### config.mk
export PLATFORM = asap7
export DESIGN_NAME = mux_scan
export DESIGN_NICKNAME = d
export VERILOG_FILES = /design/src/rtl/mux_scan.sv
export SDC_FILE = /design/constraint.sdc
export NUM_CORES = 1
export LEC_CHECK = 0
export ABC_AREA = 1
export BUFFER_PORTS_ARGS = -buffer_cell BUFx3_ASAP7_75t_R
export CAP_MARGIN = 20
export CORE_MARGIN = 3
export CORE_UTILIZATION = 55
export CORNER = TC
export DETAILED_ROUTE_END_ITERATION = 16
export PLACE_DENSITY = 0.84
export REMOVE_ABC_BUFFERS = 1
export SYNTH_ARGS = -nofsm -noshare
export SYNTH_HDL_FRONTEND = slang
export SYNTH_SLANG_ARGS = --single-unit
### constraint.sdc
# times in ps, capacitances in fF
create_clock -name clk -period 275 [get_ports clk]
set_input_delay 41.25 -clock clk [delete_from_list [all_inputs] [get_ports clk]]
set_output_delay 41.25 -clock clk [all_outputs]
set_load 1 [all_outputs]
### src/rtl/mux_scan.sv
// Registered N_CH-way channel selector with a ready/valid output. SINGLE mode
// delivers one channel; SCAN mode delivers all N_CH channels starting at sel, wrapping.
module mux_scan #(
    parameter int N_CH = 16,
    parameter int W    = 1,
    localparam int SEL_W = (N_CH > 2) ? $clog2(N_CH) : 1
) (
    input  logic              clk,
    input  logic              rst,
    input  logic [N_CH*W-1:0] in,
    input  logic [SEL_W-1:0]  sel,
    input  logic              mode,
    input  logic              start,
    output logic [W-1:0]      out_data,
    output logic [SEL_W-1:0]  out_ch,
    output logic              out_valid,
    input  logic              out_ready,
    output logic              busy,
    output logic              done,
    output logic              err
);
    localparam int CNT_W = $clog2(N_CH + 1);

    typedef enum logic {IDLE, ACTIVE} state_t;

    state_t           state_q, state_d;
    logic [W-1:0]     data_q, data_d;
    logic [SEL_W-1:0] ch_q, ch_d;
    logic             valid_q, valid_d;
    logic             scan_q, scan_d;
    logic [CNT_W-1:0] cnt_q, cnt_d;
    logic             done_q, done_d;
    logic             err_q, err_d;

    logic [SEL_W-1:0] next_ch;
    logic             sel_ok, accept, last;

    // Comparison-based mux keeps non-power-of-two N_CH free of out-of-range indexing.
    function automatic logic [W-1:0] pick(input logic [N_CH*W-1:0] v,
                                          input logic [SEL_W-1:0]  idx);
        logic [W-1:0] r;
        r = '0;
        for (int k = 0; k < N_CH; k++)
            if (idx == SEL_W'(k)) r = v[k*W +: W];
        return r;
    endfunction

    assign next_ch = (ch_q == SEL_W'(N_CH - 1)) ? '0 : ch_q + 1'b1;
    assign sel_ok  = {1'b0, sel} < (SEL_W + 1)'(N_CH);
    assign accept  = valid_q & out_ready;
    assign last    = !scan_q || (cnt_q == CNT_W'(N_CH));

    always_comb begin
        state_d = state_q;
        data_d  = data_q;
        ch_d    = ch_q;
        valid_d = valid_q;
        scan_d  = scan_q;
        cnt_d   = cnt_q;
        done_d  = 1'b0;
        err_d   = 1'b0;
        case (state_q)
            IDLE: begin
                if (start) begin
                    if (sel_ok) begin
                        state_d = ACTIVE;
                        data_d  = pick(in, sel);
                        ch_d    = sel;
                        valid_d = 1'b1;
                        scan_d  = mode;
                        cnt_d   = CNT_W'(1);
                    end else begin
                        err_d = 1'b1;
                    end
                end
            end
            ACTIVE: begin
                // Non-final scan accepts reload on the same edge, so there is no bubble.
                if (accept) begin
                    if (last) begin
                        state_d = IDLE;
                        valid_d = 1'b0;
                        done_d  = 1'b1;
                        cnt_d   = '0;
                    end else begin
                        ch_d   = next_ch;
                        data_d = pick(in, next_ch);
                        cnt_d  = cnt_q + 1'b1;
                    end
                end
            end
            default: state_d = IDLE;
        endcase
    end

    always_ff @(posedge clk or posedge rst) begin
        if (rst) begin
            state_q <= IDLE;
            data_q  <= '0;
            ch_q    <= '0;
            valid_q <= 1'b0;
            scan_q  <= 1'b0;
            cnt_q   <= '0;
            done_q  <= 1'b0;
            err_q   <= 1'b0;
        end else begin
            state_q <= state_d;
            data_q  <= data_d;
            ch_q    <= ch_d;
            valid_q <= valid_d;
            scan_q  <= scan_d;
            cnt_q   <= cnt_d;
            done_q  <= done_d;
            err_q   <= err_d;
        end
    end

    assign out_data  = data_q;
    assign out_ch    = ch_q;
    assign out_valid = valid_q;
    assign busy      = (state_q == ACTIVE);
    assign done      = done_q;
    assign err       = err_q;
endmodule

==> flow_summary.ini, run 1 <==
[drt]
detail-route-antenna-nets = 0
num_vias = 1443
top_layer_used = M5
wl_per_cell_um = 1.807
drt_iter0_drc = 48
drt-m2-wl_um = 142
drc = 0
drt-total-wl_um = 430
first_pass_iters = 3
wl_m4_um = 46
via_per_inst = 6.063
wl_m3_um = 191

[cts]
clk_pin_slew_worst_paths_ps = 27
clk_latency_ps = 43
clockBufferDepth = 2
cts.sinks = 14
cts_resized = 0
cts_hold_buf = 0
cts-htree-levels = 1
cts_root_buf = BUFx2
tritoncts = done
numCtsBuffers = 3
postCtsSetupRepairBufs = 0

[synth]
postSynth.asyncResetShare_pct = 100.0
synthDistinctLibCells = 31
avgSynthCellArea_um2 = 0.1242
synth-main-ff-cell = DFFASRHQNx1
ys.warnings.count = 1
netlist_instances = 153
synth_seq_area_share_pct = 27.94
synth-seq-cells = 14
syn_area_um2 = 19.00

[die]
die_h_um = 11.88
start_util_pct = 60.32
core_um2 = 31.49
die_x_um = 11.88
die_area_um2 = 141.1
num_rows = 20
ios = 34

[layout]
drive_gt1_share_pct = 32.32
fillerInstances = 181
diodes = 0
fin_cells = 238
final_cell_mix = BUFx3 (35), INVx1 (19), AOI21x1 (17), NAND2x1 (17)
layout_commonest_cell = BUFx3
syn_to_final_growth_pct = 23.18
final_nets = 224

[setup_path]
required_ps = 300
critPathLaunchType = register
crit_path_end_kind = register
worst-setup-path-type = reg2reg
worstReg2RegStart = busy
rrSetupSlack_ps = 12
cp_max_fo = 7
r2r_cells = 6
r2r-end = cnt_q[2]
critPathArrivalTime_ps = 289

[timing]
finalWorstSetupSlack_ps = 11.81
fin_setup_tns_ps = 0
post-route-period-util_pct = 95.71
clock_skew_ps = 4.062
fin_hold_ws_ps = 13.65
finalHoldViolations = 0
period_minus_slack_ps = 263.2
rsz0062_at_grt = false
maxSlewHeadroom_pct = 63.12
fmax_mhz = 3800
slew_viol_final = 0
setup_violations = 0
tightest_slew_ps = 118.0

[global_routing]
grt_pass1_vias = 1432
grt_overflow_total = 0
grt_first_pass_wirelength_um = 670
grt_max_degree = 15
grtUsageTotal_pct = 3.771

[placed_design]
post-place-ws_ps = 18.60
placed_cells = 234
port_buffers = 32
place_hpwl_um = 379.8
gp_congestion = 0.5103

[hold_path]
worstHoldPathCells = 2
hold_path_class = in2reg
hold_end = scan_q
hold_start = mode

[power_and_ir_drop]
power_leakage_nw = 16.92
ir_drop_mv = 11.61
power_density_nw_per_um2 = 20440

[flow_run]
maxCapViolations = 0

[run_status]
status = finished clean
-- Yosys cell counts (3+ instances only) --
library cell   n  area share (%)
AO21x1        13             6.0
NOR2x1         9             4.1
OR3x1          5             2.3
XOR2x2         3             2.5
DFFASRHQNx1   14              28
INVx1         19             4.4
AOI21x1       17              10
BUFx2          4             1.5
OA21x2         3             1.6
NAND2x1       17             7.8
NAND3x1        6             5.1
OAI21x1       13             8.0
AND2x2         7             3.2
-- cell type report --
cell class                      instances  area [um2]  share of cell area (%)
Clock buffer                            4      0.3937                   1.682
Inverter                               24       1.312                   5.607
Multi-Input combinational cell        106       11.50                   49.16
Sequential cell                        14       5.307                   22.68
Tap cell                               40       1.166                   4.984
Tie cell                               15      0.6561                   2.804
Timing Repair Buffer                   35       3.062                   13.08
-- critical path, stage by stage, from the launching register on --
cell	delay [ps]
DFFASRHQNx1	96
INVx11	17
AND3x4	33
NOR2x2	18
OR3x1	36
NAND2x1	13
AND3x2	29
-- state kept, by name, summed over array words and instances (netlist names) --
| signal | flops |
|---|---|
| busy | 1 |
| cnt_q | 5 |
| done | 1 |
| out_ch | 4 |
| out_data | 1 |
| out_valid | 1 |
| scan_q | 1 |
-- logic make-up (layout without fill, tap and decap cells) --
kind of cell              Yosys count  after routing  share of synthesized area [%]
xor gates and xnor gates            3              3                          2.533
and+or+nand+nor                    54             54                          29.85
buffers and inverters              31             63                          11.05
other                               2             15                         0.4605
DFF                                14             14                          27.94
AOI/OAI and AO/OA                  49             49                          28.17
-- worst max path at each step --
| stage | slack [ps] | from | endpoint |
|---|---|---|---|
| 5_1_grt | 4 | busy | cnt_q[2] |
| 6_report | 12 | busy | cnt_q[2] |
| 4_1_cts | 12 | busy | cnt_q[2] |
| 3_5_place_dp | 19 | busy | cnt_q[2] |
| 3_3_place_gp | 24 | busy | cnt_q[2] |
| 2_1_floorplan | 6 | busy | cnt_q[2] |
-- per-stage QoR --
step	util, %	total power, mW	cell area [um2]
6_report	74.31	0.4782	23.40
3_3_place_gp	73.06	0.4333	23.01
2_1_floorplan	-	0.3677	18.78
4_1_cts	74.31	0.4803	23.40
5_1_grt	74.31	0.4986	23.40
3_5_place_dp	73.06	0.4383	23.01
-- metal layers --
layer  GRT usage [%]  vias up
M7                 0        -
M6                 0        0
M5             2.373        0
M4             2.136       31
M3             6.702       81
M2             7.444      762
M1                 -      569
-- power by group --
group | internal (mW) | total (mW) | switching [mW]
Clock | 0.0233 | 0.0427 | 0.0194
Combinational | 0.144 | 0.312 | 0.168
Sequential | 0.0920 | 0.123 | 0.0314
Total | 0.259 | 0.478 | 0.219
Note: power is estimated with default switching activity, not from simulation.
==> inputs of run 2 (changes only) <==
- CORE_UTILIZATION: 55 -> 56
- CTS_BUF_LIST: unset -> BUFx4_ASAP7_75t_R BUFx8_ASAP7_75t_R
- PLACE_DENSITY: 0.84 -> 0.85
==> run 2 against run 1 <==
Compared with the run above:
- maximum frequency is 1.6% higher
- largest power group unchanged
- total power up 1.7%
- via count decreased by 1.3%
- sequential share of layout area shrank 0.084 points
- clock skew decreased by 1.7 ps
- first-iteration DRC count is 44% lower
- clock-buffer cell count did not move
- clock power is 20% higher
- critical endpoint is now out_data
- worst setup slack improved by 4.2 ps
- critical path depth increased by 3
- non-clock buffer count unchanged
==> flow_summary.ini, run 2 (synthesis results as in run 1) <==
[drt]
wl_m4_um = 49
drt_iter0_drc = 27
drt-m2-wl_um = 138
wl_per_cell_um = 1.803
num_vias = 1424
first_pass_iters = 2
via_per_inst = 5.983
detail-route-antenna-nets = 0
wl_m3_um = 194
drc = 0
drt-total-wl_um = 429

[cts]
cts_resized = 0
clk_pin_slew_worst_paths_ps = 18
cts_hold_buf = 0
clockBufferDepth = 2
cts.sinks = 14
postCtsSetupRepairBufs = 0
numCtsBuffers = 3
cts_root_buf = BUFx4
clk_latency_ps = 49
cts-htree-levels = 1
tritoncts = done

[layout]
top_register = cnt_q
layout_commonest_cell = BUFx3
diodes = 0
final_cell_mix = BUFx3 (35), INVx1 (19), AOI21x1 (17), NAND2x1 (17)
largest_reg_flops = 5
fin_cells = 238
fillerInstances = 174
drive_gt1_share_pct = 32.32
final_nets = 224
syn_to_final_growth_pct = 23.64

[global_routing]
grt_first_pass_wirelength_um = 673
grt_max_degree = 15
grt_pass1_vias = 1455
grtUsageTotal_pct = 3.794
grt_overflow_total = 0

[power_and_ir_drop]
switching_power_mw = 0.2179
pwr-share-clk_pct = 10.5
p_sw_share_pct = 44.83
pwr-share-seq_pct = 25.7
power_leakage_nw = 17.08
p_int_mw = 0.2682
power.share.combinational_pct = 63.8
power_density_nw_per_um2 = 20700
ir_drop_mv = 12.19

[placed_design]
placed_cells = 234
gp_congestion = 0.5202
port_buffers = 32
place_hpwl_um = 380.5

[setup_path]
required_ps = 306
r2r_cells = 9
critPathLaunchType = register
critPathArrivalTime_ps = 290
worst-setup-path-type = reg2reg
crit_path_end_kind = register
cp_max_fo = 6

[timing]
fmax_mhz = 3861
fin_hold_ws_ps = 10.19
tightest_slew_ps = 120.3
period_minus_slack_ps = 259.0
clock_skew_ps = 2.359
finalHoldViolations = 0
slew_viol_final = 0
fin_setup_tns_ps = 0
maxSlewHeadroom_pct = 62.41
post-route-period-util_pct = 94.19
setup_violations = 0
rsz0062_at_grt = false

[hold_path]
hold_path_class = in2reg
worstHoldPathCells = 2

[run_status]
status = finished clean

[die]
start_util_pct = 60.89
core_um2 = 31.20
die_x_um = 11.82
die_area_um2 = 139.8
num_rows = 20
die_h_um = 11.82
ios = 34

[flow_run]
maxCapViolations = 0
## run 2: per-layer routing
| layer | part of all wire [%] | track usage, % |
|---|---|---|
| M4 | 11 | 2.309 |
| M3 | 45 | 6.883 |
| M2 | 32 | 7.383 |
| M6 | 0 | 0 |
| M5 | 11 | 2.197 |
| M7 | 0 | 0 |
## run 2: worst paths after layout
check	from	end	slack (ps)
max	out_ch[1]	out_data	16
min	mode	scan_q	10
max reg2reg	out_ch[1]	out_data	16
min reg2reg	cnt_q[3]	cnt_q[3]	63
max in group asynchronous	rst	scan_q	235
min in group asynchronous	rst	cnt_q[3]	16
## run 2: final cells by class
type                    count  area (um2)  area share (%)
inverters                  24       1.312           5.587
well taps                  40       1.166           4.966
tie cells                  15      0.6561           2.793
multi-input cells         106       11.50           48.98
repair buffers             35       3.062           13.04
clock buffers               4      0.4811           2.048
flip-flops and latches     14       5.307           22.59
## run 2: stage by stage
step / worst slack (ps) / area (um2) / total power [mW] / utilization [%]
floorplan: 6.259 / 18.78 / 0.3677 / -
global placement: 24.11 / 23.01 / 0.4334 / 73.74
detailed placement: 16.01 / 23.01 / 0.4379 / 73.74
CTS: 15.57 / 23.49 / 0.4895 / 75.28
global route: 5.020 / 23.49 / 0.5074 / 75.28
finish: 15.98 / 23.49 / 0.4862 / 75.28
## run 2: critical path, cell delays in order (launching register included)
cell         delay, ps
DFFASRHQNx1         72
BUFx3               36
INVx3               13
NOR2x1              24
NAND2x1             19
NAND3x1             18
NOR2x1              15
OAI21x1             15
NOR2x1              13
OAI21x1             13
## run 2: power groups by stage
stage | Sequential, mW | Clock (mW) | Combinational [mW]
after global placement | 0.126 | 0 | 0.308
final | 0.125 | 0.0511 | 0.310
after CTS | 0.125 | 0.0517 | 0.313
after global routing | 0.127 | 0.0535 | 0.327
after detailed placement | 0.126 | 0 | 0.312
after floorplan | 0.135 | 0 | 0.233
==> inputs of run 3 (changes only) <==
- ABC_AREA: 1 -> unset
- CORE_UTILIZATION: 56 -> 55
==> run 3 against run 2 <==
Compared with the run above:
- sequential share of layout area increased by 1.5 points
- first-iteration DRC count increased by 30%
- hold slack improved by 3.7 ps
- synthesized cell count decreased by 5.9%
- core utilization increased by 2.0 points
- via count increased by 11%
- final cell count decreased by 3.8%
- worst setup slack got worse by 3.6 ps
- clock skew decreased by 0.25 ps
- synthesized area decreased by 8.1%
- critical path depth decreased by 4
- critical endpoint unchanged
- largest cell class unchanged
- largest power group unchanged
==> flow_summary.ini, run 3 <==
[cts]
clk_latency_ps = 49
cts-htree-levels = 1
numCtsBuffers = 3
tritoncts = done
cts_resized = 0
cts_hold_buf = 0
cts_root_buf = BUFx4
postCtsSetupRepairBufs = 0
clk_pin_slew_worst_paths_ps = 17
clockBufferDepth = 2
cts.sinks = 14

[layout]
syn_to_final_growth_pct = 26.29
drive_gt1_share_pct = 42.41
fillerInstances = 162
final_nets = 218
final_cell_mix = BUFx3 (38), INVx1 (18), AO21x1 (17), DFFASRHQNx1 (14), TIEHIx1 (14)
layout_commonest_cell = BUFx3
diodes = 0
fin_cells = 229
top_register = cnt_q
largest_reg_flops = 5

[setup_path]
crit_path_end_kind = register
critPathArrivalTime_ps = 307
cp_max_fo = 10
critPathLaunchType = register
worst-setup-path-type = reg2reg
required_ps = 319

[synth]
synth_top_cell_area_share_pct = 30.38
synth-main-ff-cell = DFFASRHQNx1
synth-seq-cells = 14
ys.warnings.count = 1
synth.largest_area_cell = DFFASRHQNx1
yosysMostFrequentCell = INVx1
synth_commonest_cells = INVx1 (18), AO21x1 (17), DFFASRHQNx1 (14)
yosys-top-cells-area = DFFASRHQNx1 (30%), AO21x1 (8.5%), OA211x2 (5.3%)
synth_seq_area_share_pct = 30.38
netlist_instances = 144
syn_area_um2 = 17.47
synthDistinctLibCells = 35
postSynth.asyncResetShare_pct = 100.0
avgSynthCellArea_um2 = 0.1213

[die]
ios = 34
start_util_pct = 61.22
die_x_um = 11.64
die_area_um2 = 135.4
num_rows = 19
core_um2 = 28.53
die_h_um = 11.64

[power_and_ir_drop]
ir_drop_mv = 11.37
power_density_nw_per_um2 = 20950
power_mw = 0.4622
power_leakage_nw = 16.48

[timing]
fmax_mhz = 3808
maxSlewHeadroom_pct = 62.71
clock_skew_ps = 2.113
slew_viol_final = 0
post-route-period-util_pct = 95.49
finalHoldViolations = 0
period_minus_slack_ps = 262.6
rsz0062_at_grt = false
tightest_slew_ps = 119.3
setup_violations = 0

[global_routing]
grt_pass1_vias = 1393
grt_first_pass_wirelength_um = 734
grtUsageTotal_pct = 4.264
top_usage_layer = M2
grt_overflow_total = 0
grt_use_m3_pct = 7.961
grt_max_degree = 15
grt_use_m2_pct = 9.218
m4_usage_pct = 2.047

[drt]
num_vias = 1578
wl_per_cell_um = 2.114
wl_m3_um = 218
drt_iter0_drc = 35
drt-m2-wl_um = 155
via_per_inst = 6.891
first_pass_iters = 2
drt-total-wl_um = 484
detail-route-antenna-nets = 0
drc = 0
wl_m4_um = 77

[flow_run]
maxCapViolations = 0

[placed_design]
port_buffers = 32
place_hpwl_um = 403.9
gp_congestion = 0.5027
placed_cells = 226

[hold_path]
hold_path_class = in2reg

[run_status]
status = finished clean
run 3: cell types whose count changed after synthesis, sizes merged, moves of 4 or more:
cell and change:
OA21 +4, NAND2 -6, AO22 +4, NAND3 -6
OA211 +7, AOI21 -13, AO21 +5, OAI21 -9
NOR2 -7
run 3: path summary, 6_finish.rpt:
kind                            from         to  slack, ps  cells after the start
setup / recovery           out_ch[0]   out_data         12                      5
hold / removal                  mode     scan_q         14                      2
setup reg to reg           out_ch[0]   out_data         12                      5
hold reg to reg            out_valid  out_valid         63                      1
max in group asynchronous        rst     scan_q        235                      2
min in group asynchronous        rst       busy         15                      2
run 3: cell type report:
type | count | area, um2 | share of cell area [%]
Clock buffer | 3 | 0.3062 | 1.388
Inverter | 22 | 1.064 | 4.825
Multi-Input combinational cell | 99 | 10.29 | 46.66
Sequential cell | 14 | 5.307 | 24.06
Tap cell | 38 | 1.108 | 5.023
Tie cell | 15 | 0.6561 | 2.974
Timing Repair Buffer | 38 | 3.324 | 15.07
run 3: worst max-delay path, stage by stage (launching register included):
cell and delay (ps):
DFFASRHQNx1 91, OA211x2 59, OR3x1 28, AO221x1 28, AO21x1 22, AO32x1 29
run 3: per-layer routing:
metal	share of wire (%)	vias up
M1	-	569
M2	32	801
M3	45	182
M4	16	26
M5	6.6	0
M6	0	0
M7	0	-
run 3: per-stage QoR:
stage	hold WS, ps	cell area (um2)	utilization (%)	setup TNS (ps)	worst slack [ps]
floorplan	48.86	17.32	-	-12.59	-12.59
global placement	62.36	21.75	76.24	0	20.71
detailed placement	63.67	21.75	76.24	0	16.16
CTS	13.85	22.06	77.31	0	15.79
global route	12.46	22.06	77.31	0	6.456
finish	13.86	22.06	77.31	0	12.41
run 3: power by group:
group / switching (mW) / leakage (nW) / internal (mW)
combinational: 0.140 / 13.7 / 0.160
clock: 0.0177 / 0.358 / 0.0197
sequential: 0.0281 / 2.45 / 0.0969
total: 0.186 / 16.5 / 0.277
run 3: logic make-up (layout without fill, tap and decap cells):
kind of cell           count (synthesis)  after routing  share of synthesized area, %
other                                  2             15                        0.5008
AO/OA/AOI/OAI                         50             50                         31.30
AND/OR/NAND/NOR                       46             46                         24.87
flip-flops                            14             14                         30.38
XOR/XNOR                               3              3                         2.755
buffers and inverters                 29             63                         10.18
